File: config.mk
export PLATFORM = ihp-sg13g2
export DESIGN_NAME = multicycle_control
export DESIGN_NICKNAME = d
export VERILOG_FILES = /design/src/rtl/mc_pkg.sv /design/src/rtl/mc_wait_counter.sv /design/src/rtl/multicycle_control.sv
export SDC_FILE = /design/constraint.sdc
export NUM_CORES = 1
export LEC_CHECK = 0
export BUFFER_PORTS_ARGS = -buffer_cell sg13g2_buf_4
export CAP_MARGIN = 40
export CORE_MARGIN = 20
export CORE_UTILIZATION = 55
export DETAILED_ROUTE_END_ITERATION = 12
export PLACE_DENSITY_LB_ADDON = 0.15
export SYNTH_ARGS = -nofsm -noshare
export SYNTH_HDL_FRONTEND = slang
export SYNTH_SLANG_ARGS = --single-unit
File: constraint.sdc
create_clock -name clk -period 1.5 [get_ports clk]
set_input_delay 0.15 -clock clk [delete_from_list [all_inputs] [get_ports clk]]
set_output_delay 0.15 -clock clk [all_outputs]
set_load 0.005 [all_outputs]
File: src/rtl/mc_pkg.sv
// Shared definitions for the multicycle control unit: state encoding,
// opcode constants and the datapath select/op codes.
package mc_pkg;

  typedef enum logic [3:0] {
    S_FETCH  = 4'd0,
    S_DECODE = 4'd1,
    S_MEMADR = 4'd2,
    S_MEMRD  = 4'd3,
    S_MEMWB  = 4'd4,
    S_MEMWR  = 4'd5,
    S_EXEC_R = 4'd6,
    S_RWB    = 4'd7,
    S_EXEC_I = 4'd8,
    S_IWB    = 4'd9,
    S_BRANCH = 4'd10,
    S_JUMP   = 4'd11,
    S_HALT   = 4'd12,
    S_ERR    = 4'd13
  } state_e;

  localparam logic [5:0] OP_RTYPE = 6'b000000;
  localparam logic [5:0] OP_LW    = 6'b100011;
  localparam logic [5:0] OP_SW    = 6'b101011;
  localparam logic [5:0] OP_ADDI  = 6'b001000;
  localparam logic [5:0] OP_ADDIU = 6'b001001;
  localparam logic [5:0] OP_BEQ   = 6'b000100;
  localparam logic [5:0] OP_J     = 6'b000010;
  localparam logic [5:0] OP_HALT  = 6'b111111;

  localparam logic [1:0] ALU_ADD   = 2'b00;
  localparam logic [1:0] ALU_SUB   = 2'b01;
  localparam logic [1:0] ALU_FUNCT = 2'b10;

  localparam logic [1:0] SRCB_REG  = 2'b00;
  localparam logic [1:0] SRCB_FOUR = 2'b01;
  localparam logic [1:0] SRCB_IMM  = 2'b10;
  localparam logic [1:0] SRCB_BOFS = 2'b11;

  localparam logic [1:0] PCSRC_ALU    = 2'b00;
  localparam logic [1:0] PCSRC_ALUOUT = 2'b01;
  localparam logic [1:0] PCSRC_JUMP   = 2'b10;

  // States that wait on mem_ready and are therefore subject to the timeout.
  function automatic logic is_mem_wait(state_e s);
    return (s == S_FETCH) || (s == S_MEMRD) || (s == S_MEMWR);
  endfunction

endpackage

File: src/rtl/mc_wait_counter.sv
// Counts consecutive stalled cycles in a memory-wait state. at_limit is high
// when the current cycle is the LIMIT-th consecutive stalled cycle, so a
// stall in that cycle must fault.
module mc_wait_counter #(
  parameter int LIMIT = 15
) (
  input  logic clk,
  input  logic rst_n,
  input  logic enable,
  input  logic clear,
  output logic at_limit
);

  localparam int CW = (LIMIT < 2) ? 1 : $clog2(LIMIT);
  localparam logic [CW-1:0] LAST = CW'(LIMIT - 1);

  logic [CW-1:0] count_q, count_d;

  // Next count: clear wins, otherwise count stalls up to the last value.
  always_comb begin
    count_d = count_q;
    if (clear) begin
      count_d = '0;
    end else if (enable && !at_limit) begin
      count_d = count_q + CW'(1);
    end
  end

  // Count register.
  always_ff @(posedge clk) begin
    if (!rst_n) begin
      count_q <= '0;
    end else begin
      count_q <= count_d;
    end
  end

  assign at_limit = (count_q == LAST);

endmodule

File: src/rtl/multicycle_control.sv
// Multicycle MIPS-style control FSM. Sequences fetch/decode/execute/memory/
// writeback, times out stalled memory accesses, and parks in HALT or ERR
// until reset.
module multicycle_control
  import mc_pkg::*;
#(
  parameter int WAIT_LIMIT = 15
) (
  input  logic       clk,
  input  logic       rst_n,
  input  logic [5:0] opcode,
  input  logic       mem_ready,
  output logic       pc_write,
  output logic       pc_write_cond,
  output logic       i_or_d,
  output logic       mem_read,
  output logic       mem_write,
  output logic       ir_write,
  output logic       mem_to_reg,
  output logic       reg_dst,
  output logic       reg_write,
  output logic       alu_src_a,
  output logic [1:0] alu_src_b,
  output logic [1:0] alu_op,
  output logic [1:0] pc_source,
  output logic       halted,
  output logic       error,
  output logic [3:0] state
);

  state_e     state_q, state_d;
  logic [5:0] opcode_q, opcode_d;
  logic       at_limit;
  logic       wait_en;
  logic       wait_clr;

  // Counter tracks stalls only while actually waiting; any state change
  // (including reset) starts the count afresh.
  assign wait_en  = rst_n && is_mem_wait(state_q) && !mem_ready;
  assign wait_clr = !rst_n || (state_d != state_q);

  mc_wait_counter #(
    .LIMIT(WAIT_LIMIT)
  ) u_wait (
    .clk     (clk),
    .rst_n   (rst_n),
    .enable  (wait_en),
    .clear   (wait_clr),
    .at_limit(at_limit)
  );

  // State register and opcode latched at DECODE.
  always_ff @(posedge clk) begin
    if (!rst_n) begin
      state_q  <= S_FETCH;
      opcode_q <= '0;
    end else begin
      state_q  <= state_d;
      opcode_q <= opcode_d;
    end
  end

  // Next-state decode; mem_ready beats a timeout in the same cycle.
  always_comb begin
    state_d  = state_q;
    opcode_d = opcode_q;
    case (state_q)
      S_FETCH: begin
        if (mem_ready)     state_d = S_DECODE;
        else if (at_limit) state_d = S_ERR;
      end
      S_DECODE: begin
        opcode_d = opcode;
        case (opcode)
          OP_RTYPE:         state_d = S_EXEC_R;
          OP_LW, OP_SW:     state_d = S_MEMADR;
          OP_ADDI, OP_ADDIU: state_d = S_EXEC_I;
          OP_BEQ:           state_d = S_BRANCH;
          OP_J:             state_d = S_JUMP;
          OP_HALT:          state_d = S_HALT;
          default:          state_d = S_ERR;
        endcase
      end
      S_MEMADR: begin
        if (opcode_q == OP_LW)      state_d = S_MEMRD;
        else if (opcode_q == OP_SW) state_d = S_MEMWR;
        else                        state_d = S_ERR;
      end
      S_MEMRD: begin
        if (mem_ready)     state_d = S_MEMWB;
        else if (at_limit) state_d = S_ERR;
      end
      S_MEMWR: begin
        if (mem_ready)     state_d = S_FETCH;
        else if (at_limit) state_d = S_ERR;
      end
      S_EXEC_R: state_d = S_RWB;
      S_EXEC_I: state_d = S_IWB;
      S_MEMWB, S_RWB, S_IWB, S_BRANCH, S_JUMP: state_d = S_FETCH;
      S_HALT:   state_d = S_HALT;
      S_ERR:    state_d = S_ERR;
      default:  state_d = S_ERR;
    endcase
    if (!rst_n) begin
      state_d  = S_FETCH;
      opcode_d = '0;
    end
  end

  // Per-state datapath controls; everything is forced low while in reset.
  always_comb begin
    pc_write      = 1'b0;
    pc_write_cond = 1'b0;
    i_or_d        = 1'b0;
    mem_read      = 1'b0;
    mem_write     = 1'b0;
    ir_write      = 1'b0;
    mem_to_reg    = 1'b0;
    reg_dst       = 1'b0;
    reg_write     = 1'b0;
    alu_src_a     = 1'b0;
    alu_src_b     = SRCB_REG;
    alu_op        = ALU_ADD;
    pc_source     = PCSRC_ALU;
    halted        = 1'b0;
    error         = 1'b0;
    case (state_q)
      S_FETCH: begin
        mem_read  = 1'b1;
        alu_src_b = SRCB_FOUR;
        ir_write  = mem_ready;
        pc_write  = mem_ready;
      end
      S_DECODE: alu_src_b = SRCB_BOFS;
      S_MEMADR: begin
        alu_src_a = 1'b1;
        alu_src_b = SRCB_IMM;
      end
      S_MEMRD: begin
        mem_read = 1'b1;
        i_or_d   = 1'b1;
      end
      S_MEMWB: begin
        reg_write  = 1'b1;
        mem_to_reg = 1'b1;
      end
      S_MEMWR: begin
        mem_write = 1'b1;
        i_or_d    = 1'b1;
      end
      S_EXEC_R: begin
        alu_src_a = 1'b1;
        alu_op    = ALU_FUNCT;
      end
      S_RWB: begin
        reg_write = 1'b1;
        reg_dst   = 1'b1;
      end
      S_EXEC_I: begin
        alu_src_a = 1'b1;
        alu_src_b = SRCB_IMM;
      end
      S_IWB: reg_write = 1'b1;
      S_BRANCH: begin
        alu_src_a     = 1'b1;
        alu_op        = ALU_SUB;
        pc_write_cond = 1'b1;
        pc_source     = PCSRC_ALUOUT;
      end
      S_JUMP: begin
        pc_write  = 1'b1;
        pc_source = PCSRC_JUMP;
      end
      S_HALT:  halted = 1'b1;
      S_ERR:   error  = 1'b1;
      default: ;
    endcase
    if (!rst_n) begin
      pc_write      = 1'b0;
      pc_write_cond = 1'b0;
      i_or_d        = 1'b0;
      mem_read      = 1'b0;
      mem_write     = 1'b0;
      ir_write      = 1'b0;
      mem_to_reg    = 1'b0;
      reg_dst       = 1'b0;
      reg_write     = 1'b0;
      alu_src_a     = 1'b0;
      alu_src_b     = SRCB_REG;
      alu_op        = ALU_ADD;
      pc_source     = PCSRC_ALU;
      halted        = 1'b0;
      error         = 1'b0;
    end
  end

  assign state = rst_n ? state_q : S_FETCH;

endmodule
==> results of run 1 <==
[power breakdown]
group	switching, mW	internal (mW)
logic	0.517	0.354
registers	0.0504	0.612
clock network	0.0768	0.0405
total	0.644	1.01
[routing by layer]
metal | track usage | vias up
Metal1 | - | 779
Metal2 | 0.178 | 701
Metal3 | 0.112 | 73
Metal4 | 0 | 4
Metal5 | 0 | -
[flip-flops by register name, summed over array words and instances (netlist names)]
name,cells
state_q,4
opcode_q,6
u_wait.count_q,4
[area by class of cell]
cell class / instances / area [sq um]
multi-input combinational: 163 / 1560
fill: 207 / 967
sequential: 14 / 689
timing repair buffer: 47 / 566
tie: 14 / 102
inverter: 7 / 38.1
clock buffer: 3 / 27.2
[worst max path at each step]
stage | startpoint | endpoint | depth (start not counted)
after CTS | state_q[2] | pc_write_cond | 5
after floorplan | state_q[2] | u_wait.count_q[3] | 6
after global routing | state_q[1] | u_wait.count_q[1] | 7
after global placement | state_q[1] | u_wait.count_q[3] | 7
final | state_q[1] | u_wait.count_q[1] | 7
after detailed placement | state_q[1] | u_wait.count_q[1] | 7
[metrics by stage]
stage	instance area (sq um)	hold slack, ns
after global routing	2980	0.149
after floorplan	2460	0.256
after CTS	2950	0.135
after global placement	2910	0.288
final	2980	0.143
after detailed placement	2910	0.291
[worst max-delay path: cells and delay by family, from the launching register on]
| kind | cells | cell delay [ns] |
|---|---|---|
| AO/OA/AOI/OAI | 3 | 0.45 |
| buffers and inverters | 1 | 0.14 |
| AND/OR/NAND/NOR | 3 | 0.45 |
| flip-flops | 1 | 0.25 |
[logic make-up (layout without fill, tap and decap cells)]
family | after synthesis | after routing | synth area share
compound gates | 41 | 41 | 0.179
buf+inv | 18 | 57 | 0.0614
simple gates | 115 | 115 | 0.422
other cells | 1 | 14 | 0.00307
flops | 14 | 14 | 0.290
mux | 1 | 1 | 0.00767
xor+xnor | 6 | 6 | 0.0368
[cell usage after synthesis]
| master | number |
|---|---|
| sg13g2_mux2_1 | 1 |
| sg13g2_nor3_1 | 10 |
| sg13g2_and3_1 | 3 |
| sg13g2_xnor2_1 | 1 |
| sg13g2_or2_1 | 3 |
| sg13g2_a21o_1 | 5 |
| sg13g2_buf_2 | 2 |
| sg13g2_inv_1 | 7 |
| sg13g2_dfrbpq_1 | 14 |
| sg13g2_nor2_1 | 26 |
| sg13g2_nor3_2 | 1 |
| sg13g2_nor2b_1 | 11 |
| sg13g2_nand2b_1 | 4 |
| sg13g2_nand2b_2 | 1 |
| sg13g2_nand3_1 | 10 |
| sg13g2_a22oi_1 | 3 |
| sg13g2_o21ai_1 | 14 |
| sg13g2_a221oi_1 | 5 |
| sg13g2_tiehi | 1 |
| sg13g2_buf_8 | 1 |
| sg13g2_buf_1 | 7 |
| sg13g2_nor4_1 | 7 |
| sg13g2_xor2_1 | 5 |
| sg13g2_nand2_1 | 28 |
| sg13g2_nand3b_1 | 1 |
| sg13g2_or4_1 | 1 |
| sg13g2_buf_4 | 1 |
| sg13g2_nand4_1 | 4 |
| sg13g2_a21oi_1 | 14 |
| sg13g2_and2_1 | 5 |
[what timing repair did]
action                                  in CTS  in global routing
resized for setup                            1                  9
endpoints found under the setup margin       1                  9
pin swaps                                    0                  1
==> results.txt, run 1 <==
* Leftover overflow at the end of global routing: 0
- Sequential element share of the synthesized area: 0.290
* Top routing layer in use: Metal5
- Setup bufs post-CTS: 0
- Final max-slew violation count: 0
* Chain of cells forming the critical path: buf_2 -> nor2_1 -> a22oi_1 -> nand4_1 -> a221oi_1 -> o21ai_1 -> nor4_1
- Die boundary width: 106 um
- In this run the register-to-register setup slack is 0.07 ns.
- Number of buffers inserted by hold repair at cts: 0
* Vias per inst: 6.28
- The completed layout was analyzed and its total power is 1.65 mW.
- Arrival time of the worst setup path: 1.46 ns
- Clock Pin Slew Worst Setup and Hold Paths: 0.08 ns
- The longest clock path from root to sink contains 2 buffers.
- Sink of the worst hold path: state_q[3]
- Root buffer cell: sg13g2_buf_2
* Die footprint: 0.0111 sq mm
- In this run the cell area of the synthesized design comes to 0.00236 sq mm.
* Worst Path Required: 1.53 ns
- Measured on the finished design, the core utilization comes to 0.755.
* Maximum clock frequency: 0.698 GHz
- The worst register-to-register path ends at u_wait.count_q[1].
- The repair_antennas step left the layout with diodes totalling 0.
- The worst hold path begins at rst_n.
- The run finished with clean final reports.
* Core area: 0.00395 sq mm
* TritonCTS clock tree: done
- Wire segments on Metal4 add up to 347 um in the final route.
- Sum of net half-perimeters after detailed placement: 4.47 mm
- By area the synthesized netlist is led by sg13g2_dfrbpq_1 (29%), sg13g2_nand2_1 (8.6%), sg13g2_nor2_1 (8.0%).
- Reg2reg path depth: 7
- The tightest min-delay check is of the input port to register type.
- The worst setup path is of the register to register kind.
* Stage delay of the slowest cell on the critical path: 0.25 ns
- Setup violations remaining at the end of the flow were counted as 0.
- Clock latency reported for the late side of the worst-skew pair: 0.18 ns
- Headroom to the max-slew limit came out at 0.880.
* Fraction of final layout cells sized beyond drive strength 1: 0.181
- In this run the worst path has a maximum fanout of 7.
* Avg Inst Size Synth: 12.1 sq um
- In this run the count of I/O pins placed on the die edge is 31.
- Number of antenna violations at the first check in global routing: 0
- Crit path setup slack, layout: 0.0665 ns
* Period Utilization, post-route: 0.956
- The first routing iteration left 180 violations.
- The count of final hold-check violations was 0.
- Max-cap violations in this run came to 0.
- The initial utilization of the core area, before any placement, comes to 0.599.
- Sinks on Clock Net: 14
* Post-synthesis cell type with the largest combined area: sg13g2_dfrbpq_1
- Crit path time final: 1.43 ns
- Relative area change from synthesis to final layout: 26.1%
- The via count of the first global-routing pass was 1512.
* Routability cong.: 0.542
- Entering global routing, the biggest net connects 9 pins.
- Most used cells in the layout excluding fill and tap cells: sg13g2_buf_4 (30), sg13g2_nand2_1 (27), sg13g2_nor2_1 (26)
- The net count of the finished layout is 259.
- The worst setup path is captured at a register.
* First drt pass iteration count: 4
* Total wirelength of the detailed-routed design: 5.42 mm
- Port-buffer cells: 30
- Number of warnings printed during yosys synthesis: 1
- In this run, placement finished with an instance count of 245.
* Sum of negative setup slack: 0 ns
- LEAKAGE: 73.8 nW
- In the synthesized netlist, the number of instances is 196.
- IR analysis of the VDD net gives a maximum drop of 9150 uV.
- Die height: 106 um
- In the global route stage, overall resource usage came out at 0.0704.
- Number of design rule violations left after detail routing: 0
- After detailed routing, the average wire length per cell comes to 21.9 um.
* Portion of synthesized cell area occupied by the leading cell type: 0.290
* N_taps: 0
* Pins over their fanout limit: 0
- The floorplan has 16 rows.
- Netlist cell types: 30
* Startpoint of the worst register-to-register path: state_q[1]
* Launching element type of the critical path: register
- The detail route stage leaves a number of antenna-violating nets equal to 0.
- Slowest cell on the critical path: sg13g2_dfrbpq_1
- Non-filler instance count after layout: 248
* Most frequent standard cell in the layout excluding fill and tap cells: sg13g2_buf_4
- After synthesis the netlist holds a flip-flop and latch count of 14.
- Clock Skew: 0.00239 ns
- Amount of wire on Metal3 after detailed routing: 2.64 mm
* Hold path depth: 3
* RSZ-0062 raised after global routing: true
- Via Count: 1557
- In this run the number of H-tree levels came out at 1.
- For the pin with the worst max-slew slack, the measured transition is 0.302 ns.
* First-pass GRT wire length: 8.96 mm
- Buffers inserted during clock tree synthesis total 3.
* Metal2 Wirelength: 2.43 mm
- For this design the ratio of total power to cell area is 554 mW/mm^2.
- At the placement stage, the worst setup path has a slack of 0.0748 ns.
(Power assumes the default switching activity.)
==> inputs of run 2 (changes only) <==
CORE_UTILIZATION = 48   (was 55)
CTS_CLUSTER_SIZE = 5   (was unset)
==> run 2 against run 1 <==
Critical endpoint is now pc_write_cond. Sequential share of layout area fell by 0.16 points. Hold slack gained 0.021 ns. Via count grew 2.2%. Critical path type is now register to output pin. Die area increased by 8.9%. Non-clock buffer count grew 2. Power up 2.0%.
==> results.txt, run 2 (same netlist as run 1, synthesis figures left out) <==
- Result of the run: finished clean (unchanged).
- The slew at the pin closest to its max-slew limit was 0.264 ns (was 0.302 ns).
- Relative area change from synthesis to final layout: 26.3% (was 26.1%)
- Standard-cell rows: 17 (was 16)
- The total number of clock tree sinks is 14 (unchanged).
- Via count of the first global-routing pass: 1593 (was 1512)
* Period Utilization, post-route: 0.914 (was 0.956)
- The maximum achievable frequency was 0.729 GHz (was 0.698 GHz).
- Leftover overflow at the end of global routing: 0 (unchanged)
- Clock Pin Slew Worst Setup and Hold Paths: 0.05 ns (was 0.08 ns)
- The number of tap instances is 0 (unchanged).
- Among the stages of the critical path, the cell type that occurs most often is sg13g2_buf_1.
- The maximum fanout along the worst path is 7 (unchanged).
- Global-route usage over all layers: 0.0644 (was 0.0704)
* TritonCTS buffer count: 3 (unchanged)
- Number of primary I/O pins: 31 (unchanged)
- CTS H-tree lvls: 1 (unchanged)
- Multi-input logic area: 0.00154 sq mm (was 0.00156 sq mm)
- The type of the worst min-delay path is input port to register (unchanged).
- Minimum setup slack among reg-to-reg paths: 0.14 ns (was 0.07 ns)
- Initial drt markers: 141 (was 180)
- Root buffer cell: sg13g2_buf_4 (was sg13g2_buf_2)
* Initial standard-cell utilization of the core: 0.529 (was 0.599)
- The worst path arrival time is 1.22 ns (was 1.46 ns).
- Routability cong.: 0.525 (was 0.542)
- Crit path setup slack, layout: 0.129 ns (was 0.0665 ns)
* Sum of net half-perimeters after detailed placement: 4.58 mm (was 4.47 mm)
- Vias per inst: 6.36 (was 6.28)
* Number of flip-flops in the largest register: 6 (unchanged)
- Amount of wire on Metal3 after detailed routing: 2.75 mm (was 2.64 mm)
- RSZ-0062 raised after global routing: false (was true)
- The startpoint of the most critical hold path is opcode[5] (was rst_n).
- Final standard cell utilization of the core: 0.668 (was 0.755)
- The antenna cell count is 0 (unchanged).
- Hold path depth: 3 (unchanged)
- Top flop regs: opcode_q: 6 flops, state_q: 4 flops, u_wait.count_q: 4 flops (unchanged)
* Routed len/inst: 22.4 um (was 21.9 um)
* Via Count: 1591 (was 1557)
* Worst rel slew slack: 0.895 (was 0.880)
- The core area came to 0.00447 sq mm (was 0.00395 sq mm).
* Most used cells in the layout excluding fill and tap cells: sg13g2_buf_4 (33), sg13g2_nand2_1 (28), sg13g2_nor2_1 (26) (was sg13g2_buf_4 (30), sg13g2_nand2_1 (27), sg13g2_nor2_1 (26))
- Chain of cells forming the critical path: buf_1 -> buf_1 -> nand2b_1 -> nor3_1 -> buf_4 (was buf_2 -> nor2_1 -> a22oi_1 -> nand4_1 -> a221oi_1 -> o21ai_1 -> nor4_1).
- The total of buffers placed on input and output ports came to 30 (unchanged).
- The die height came to 110 um (was 106 um).
- The source-to-sink clock delay at the later pin of the worst-skew pair is 0.18 ns (about the same).
- Reg2reg path depth: 6 (was 7)
- The final antenna-violating net count is 0 (unchanged).
- Clock Skew: 0.00292 ns (was 0.00239 ns)
* First drt pass iteration count: 4 (unchanged)
* Sink of the worst hold path: opcode_q[5] (was state_q[3])
* Crit path time final: 1.37 ns (was 1.43 ns)
- The startpoint type of the worst setup path was a register (unchanged).
- The worst setup slack after placement was 0.0923 ns (was 0.0748 ns).
- Clock buffer depth: 2 (unchanged)
* Stage delay of the slowest cell on the critical path: 0.24 ns (was 0.25 ns)
- The count of final hold-check violations was 0 (unchanged).
- The terminus of the critical flop-to-flop path is u_wait.count_q[3] (was u_wait.count_q[1]).
- Most frequent standard cell in the layout excluding fill and tap cells: sg13g2_buf_4 (unchanged)
- Path type of the worst setup path: register to output pin (was register to register)
- The kind of end point of the critical path is an output pin (was register).
- Worst Path Required: 1.35 ns (was 1.53 ns)
- Metal2 Wirelength: 2.53 mm (was 2.43 mm)
- Total Metal4 wirelength after detailed routing: 311 um (was 347 um)
- The initial antenna violation count is 0 (unchanged).
- The wire length of the first global-routing pass was 9.12 mm (was 8.96 mm).
- Pin count of the biggest net entering global routing: 9 (unchanged)
- The setup-violating endpoint count in the final report came to 0 (unchanged).
* Die footprint: 0.0121 sq mm (was 0.0111 sq mm)
- The register area was 686 sq um (was 689 sq um).
- Total wirelength of the detailed-routed design: 5.59 mm (was 5.42 mm)
* Startpoint of the worst register-to-register path: state_q[0] (was state_q[1])
- The final-stage net count came to 261 (was 259).
* Power per Cell Area: 564 mW/mm^2 (was 554 mW/mm^2)
* Maximum capacitance violations: 0 (unchanged)
- Die boundary width: 110 um (was 106 um)
* Number of design rule violations left after detail routing: 0 (unchanged)
* Slowest cell on the critical path: sg13g2_dfrbpq_1 (unchanged)
- The filler cell count in the final layout was 241 (was 207).
- The register bank with the most flops is opcode_q (unchanged).
* LEAKAGE: 108 nW (was 73.8 nW)
* Sum of negative setup slack: 0 ns (unchanged)
- Fraction of final layout cells sized beyond drive strength 1: 0.160 (was 0.181)
- The max-slew violation total from the final report is 0 (unchanged).
* Maximum resistive drop on vdd: 6290 uV (was 9150 uV)
- The clock tree from TritonCTS is done (unchanged).
- Pins over their fanout limit: 0 (unchanged)
[run 2: changes by cell type in the layout (fill, tap and decap cells not counted)]
cell,delta
sg13g2_buf_1,+4
sg13g2_buf_4,+3
sg13g2_nor3_1,+1
sg13g2_dfrbpq_1,+2
sg13g2_nand2_1,+1
sg13g2_nand2_2,-1
sg13g2_nor3_2,-1
sg13g2_nor4_1,+1
sg13g2_inv_2,+2
sg13g2_nor4_2,-1
sg13g2_dfrbpq_2,-2
sg13g2_inv_1,-2
sg13g2_buf_2,-5
[run 2: worst max-delay path by stage]
stage | slack, ns | startpoint | cells past startpoint | end
floorplan | 0.28 | state_q[2] | 6 | u_wait.count_q[3]
CTS | 0.06 | state_q[1] | 6 | pc_write
global placement | 0.18 | state_q[0] | 7 | u_wait.count_q[2]
finish | 0.13 | state_q[2] | 5 | pc_write_cond
detailed placement | 0.09 | state_q[0] | 7 | u_wait.count_q[1]
global route | 0.005 | state_q[0] | 6 | u_wait.count_q[3]
[run 2: per-stage QoR]
stage | hold WS [ns] | cell area (sq um) | instances | power, mW
floorplan | 0.256 | 2460 | 209 | 1.22
global route | 0.168 | 2990 | 250 | 1.81
finish | 0.164 | 2990 | 250 | 1.68
detailed placement | 0.290 | 2910 | 245 | 1.50
global placement | 0.288 | 2910 | 245 | 1.49
CTS | 0.161 | 2950 | 248 | 1.65
[run 2: per-layer routing]
layer	track usage	part of all wire	vias up
Metal5	0	0	-
Metal4	0.00432	0.056	0
Metal3	0.106	0.49	49
Metal2	0.154	0.45	757
Metal1	-	-	785
[run 2: layout make-up]
type / count / share of cell area
clock buffer: 3 / 0.0146
inverter: 7 / 0.0140
timing repair buffer: 49 / 0.193
multi-input combinational: 163 / 0.515
tie: 14 / 0.0340
sequential: 14 / 0.230
[run 2: what timing repair did]
action | 4_1_cts | 5_1_grt
setup endpoints to repair | 0 | 6
gates resized for setup | 0 | 4
setup buffers | 0 | 2
hold buffers | 0 | 0
[run 2: critical path: cells and delay by family, from the launching register on]
family	cells	cell delay, ns
buf+inv	3	0.44
simple gates	2	0.37
flops	1	0.24
[run 2: report_power, final]
| part | internal, mW | switching, mW |
|---|---|---|
| combinational | 0.359 | 0.506 |
| sequential | 0.613 | 0.0540 |
| clock | 0.0739 | 0.0781 |
| total | 1.05 | 0.638 |
==> inputs of run 3 (changes only) <==
PLACE_DENSITY = 0.67   (was unset)
PLACE_DENSITY_LB_ADDON = unset   (was 0.15)
==> run 3 against run 2 <==
Setup slack got worse by 0.024 ns. Clock power rose by 3%. Via count fell by 0.13%. Critical path depth rose by 3. First-iteration DRC count rose by 2.1%. Count of clock-buffer cells in the layout did not move. Combinational power rose by 4.9%. Sequential cell count did not move. Clock skew fell by 0.00052 ns. Critical path type is now register to register. Largest cell class unchanged. Largest power group unchanged.
==> results.txt, run 3 (same netlist as run 1, synthesis figures left out) <==
- The total leakage power was 105 nW (was 108 nW).
* Path type of the worst setup path: register to register (was register to output pin)
- Routability cong.: 0.500 (was 0.525)
- The cell depth of the worst hold path is 3 (unchanged).
* Crit path time final: 1.40 ns (was 1.37 ns)
- Top flop regs: opcode_q: 6 flops, state_q: 4 flops, u_wait.count_q: 4 flops (unchanged)
* Pin count of the biggest net entering global routing: 9 (unchanged)
- Final max-slew violation count: 0 (unchanged)
- Initial standard-cell utilization of the core: 0.529 (unchanged)
- Fill count: 256 (was 241)
- The count of final hold-check violations is 0 (unchanged).
- The source of the worst register-to-register timing path was state_q[3] (was state_q[0]).
- Sinks on Clock Net: 14 (unchanged)
* Top Family by Delay on Critical Path: compound AO/OA/AOI/OAI gates (was buffers and inverters)
* Maximum resistive drop on vdd: 7980 uV (was 6290 uV)
* Sink of the worst hold path: opcode_q[0] (was opcode_q[5])
* Worst Setup Slack post-DPL: 0.0561 ns (was 0.0923 ns)
* First-pass GRT wire length: 9.37 mm (was 9.12 mm)
* Pins over their fanout limit: 0 (unchanged)
* Final setup violation count: 0 (unchanged)
* Placed cell count: 247 (was 245)
- Maximum capacitance violations: 0 (unchanged)
- Metal2 Wirelength: 2.64 mm (was 2.53 mm)
* Finished Cell Area: 0.00300 sq mm (was 0.00299 sq mm)
* Launching element type of the critical path: register (unchanged)
- The source-to-sink clock delay at the later pin of the worst-skew pair was 0.18 ns (about the same).
* N_taps: 0 (unchanged)
* Sum of negative setup slack: 0 ns (unchanged)
- Endpoint kind of the worst setup timing path: register (was output pin)
* Number of design rule violations left after detail routing: 0 (unchanged)
- The final antenna-violating net count came to 0 (unchanged).
* Power per Cell Area: 573 mW/mm^2 (was 564 mW/mm^2)
- The routed via count came to 1589 (was 1591).
- The highest-delay cell along the critical path is sg13g2_dfrbpq_1 (unchanged).
- Stage delay of the slowest cell on the critical path: 0.21 ns (was 0.24 ns)
* Global-route usage over all layers: 0.0674 (was 0.0644)
- Fraction of final layout cells sized beyond drive strength 1: 0.154 (was 0.160)
- Startpoint of the most critical hold path: opcode[0] (was opcode[5])
- Worst rel slew slack: 0.889 (was 0.895)
- Standard-cell rows: 17 (unchanged)
* Worst-path maximum fanout: 7 (unchanged)
- Hold/Removal Path Class: input port to register (unchanged)
- Maximum clock frequency: 0.716 GHz (was 0.729 GHz)
- Via count of the first global-routing pass: 1516 (was 1593)
- Core area: 0.00447 sq mm (unchanged)
- The number of cells on the worst reg-to-reg path was 8 (was 6).
- Number of inserted diodes: 0 (unchanged)
- Root buffer cell: sg13g2_buf_4 (unchanged)
- Clock buffer depth: 2 (unchanged)
- The post-placement cell area is 0.00293 sq mm (was 0.00291 sq mm).
- Routed len/inst: 22.8 um (was 22.4 um)
* Relative area change from synthesis to final layout: 26.8% (was 26.3%)
* Number of flip-flops in the largest register: 6 (unchanged)
- Clock Skew: 0.00240 ns (was 0.00292 ns)
- The worst path arrival time was 1.43 ns (was 1.22 ns).
* Total wirelength of the detailed-routed design: 5.76 mm (was 5.59 mm)
- The commonest non-fill, non-tap cell in the layout was sg13g2_buf_4 (unchanged).
- Chain of cells forming the critical path: buf_1 -> nor2b_1 -> a22oi_1 -> nand4_1 -> buf_2 -> a221oi_1 -> o21ai_1 -> nor4_1 (was buf_1 -> buf_1 -> nand2b_1 -> nor3_1 -> buf_4)
- Crit path setup slack, layout: 0.104 ns (was 0.129 ns)
* TritonCTS clock tree: done (unchanged)
- Vias per inst: 6.28 (was 6.36)
- The placed wire-length estimate after detailed placement came to 4.81 mm (was 4.58 mm).
- Die height: 110 um (unchanged)
* Amount of wire on Metal3 after detailed routing: 2.73 mm (was 2.75 mm)
- Most flops, register: opcode_q (unchanged)
* Most used cells in the layout excluding fill and tap cells: sg13g2_buf_4 (33), sg13g2_nand2_1 (28), sg13g2_nor2_1 (26) (unchanged)
- The number of detailed-route iterations in the first pass came to 4 (unchanged).
- Worst Path Required: 1.54 ns (was 1.35 ns)
* Slew at the pin closest to its max-slew limit: 0.278 ns (was 0.264 ns)
- Result of the run: finished clean (unchanged).
- Die boundary width: 110 um (unchanged)
* Final-stage net count: 264 (was 261)
* Number of antenna violations at the first check in global routing: 0 (unchanged)
- The worst-case register-to-register setup slack was 0.10 ns (was 0.14 ns).
- Port-buffer cells: 30 (unchanged)
- The number of top-level pins came to 31 (unchanged).
* Non-filler instance count after layout: 253 (was 250)
- Period Utilization, post-route: 0.931 (was 0.914)
- The routed wire length on Metal4 was 339 um (was 311 um).
* FF-to-FF End: u_wait.count_q[1] (was u_wait.count_q[3])
- Clock Pin Slew Worst Setup and Hold Paths: 0.05 ns (about the same)
- The number of DRC markers in iteration 0 came to 144 (was 141).
* TritonCTS buffer count: 3 (unchanged)
- The total grt overflow was 0 (unchanged).
- WP buf/inv: 2 (was 3)
* CTS H-tree lvls: 1 (unchanged)
- Die footprint: 0.0121 sq mm (unchanged)
[run 3: layout make-up]
| class | instances | area, sq um | area share |
|---|---|---|---|
| clock buffer | 3 | 43.5 | 0.0145 |
| tie | 14 | 102 | 0.0339 |
| multi-input combinational | 163 | 1530 | 0.509 |
| sequential | 14 | 686 | 0.229 |
| timing repair buffer | 52 | 602 | 0.201 |
| inverter | 7 | 38.1 | 0.0127 |
[run 3: routing by layer]
layer / vias up / part of all wire / global-route usage
Metal1: 793 / - / -
Metal2: 717 / 0.46 / 0.168
Metal3: 72 / 0.47 / 0.107
Metal4: 7 / 0.059 / 0.00196
Metal5: - / 0.0073 / 0
[run 3: what timing repair did]
action / in CTS / in global routing
gates resized for setup: 0 / 2
endpoints found under the setup margin: 0 / 5
setup buffers: 0 / 3
hold buffers: 0 / 0
[run 3: worst max-delay path by stage]
| stage | cells after the start | slack, ns | from | to |
|---|---|---|---|---|
| 5_1_grt | 8 | -0.008 | state_q[3] | u_wait.count_q[1] |
| 2_1_floorplan | 6 | 0.28 | state_q[2] | u_wait.count_q[3] |
| 4_1_cts | 7 | 0.02 | state_q[0] | u_wait.count_q[1] |
| 3_5_place_dp | 7 | 0.06 | state_q[0] | u_wait.count_q[1] |
| 6_report | 8 | 0.10 | state_q[3] | u_wait.count_q[1] |
| 3_3_place_gp | 7 | 0.17 | state_q[0] | u_wait.count_q[2] |
[run 3: where the power goes]
part	switching, mW	internal, mW
combinational	0.535	0.372
clock	0.0825	0.0740
sequential	0.0406	0.612
total	0.658	1.06
[run 3: through the flow]
| step | power, mW | hold slack [ns] | util |
|---|---|---|---|
| after global placement | 1.50 | 0.285 | 0.654 |
| after CTS | 1.69 | 0.151 | 0.664 |
| final | 1.72 | 0.159 | 0.670 |
| after detailed placement | 1.52 | 0.291 | 0.654 |
| after global routing | 1.83 | 0.166 | 0.670 |
| after floorplan | 1.22 | 0.256 | - |
[run 3: worst min-delay path, stage by stage]
cell	delay, ns
sg13g2_buf_4	0.07
sg13g2_nand2_1	0.03
sg13g2_a21oi_1	0.05
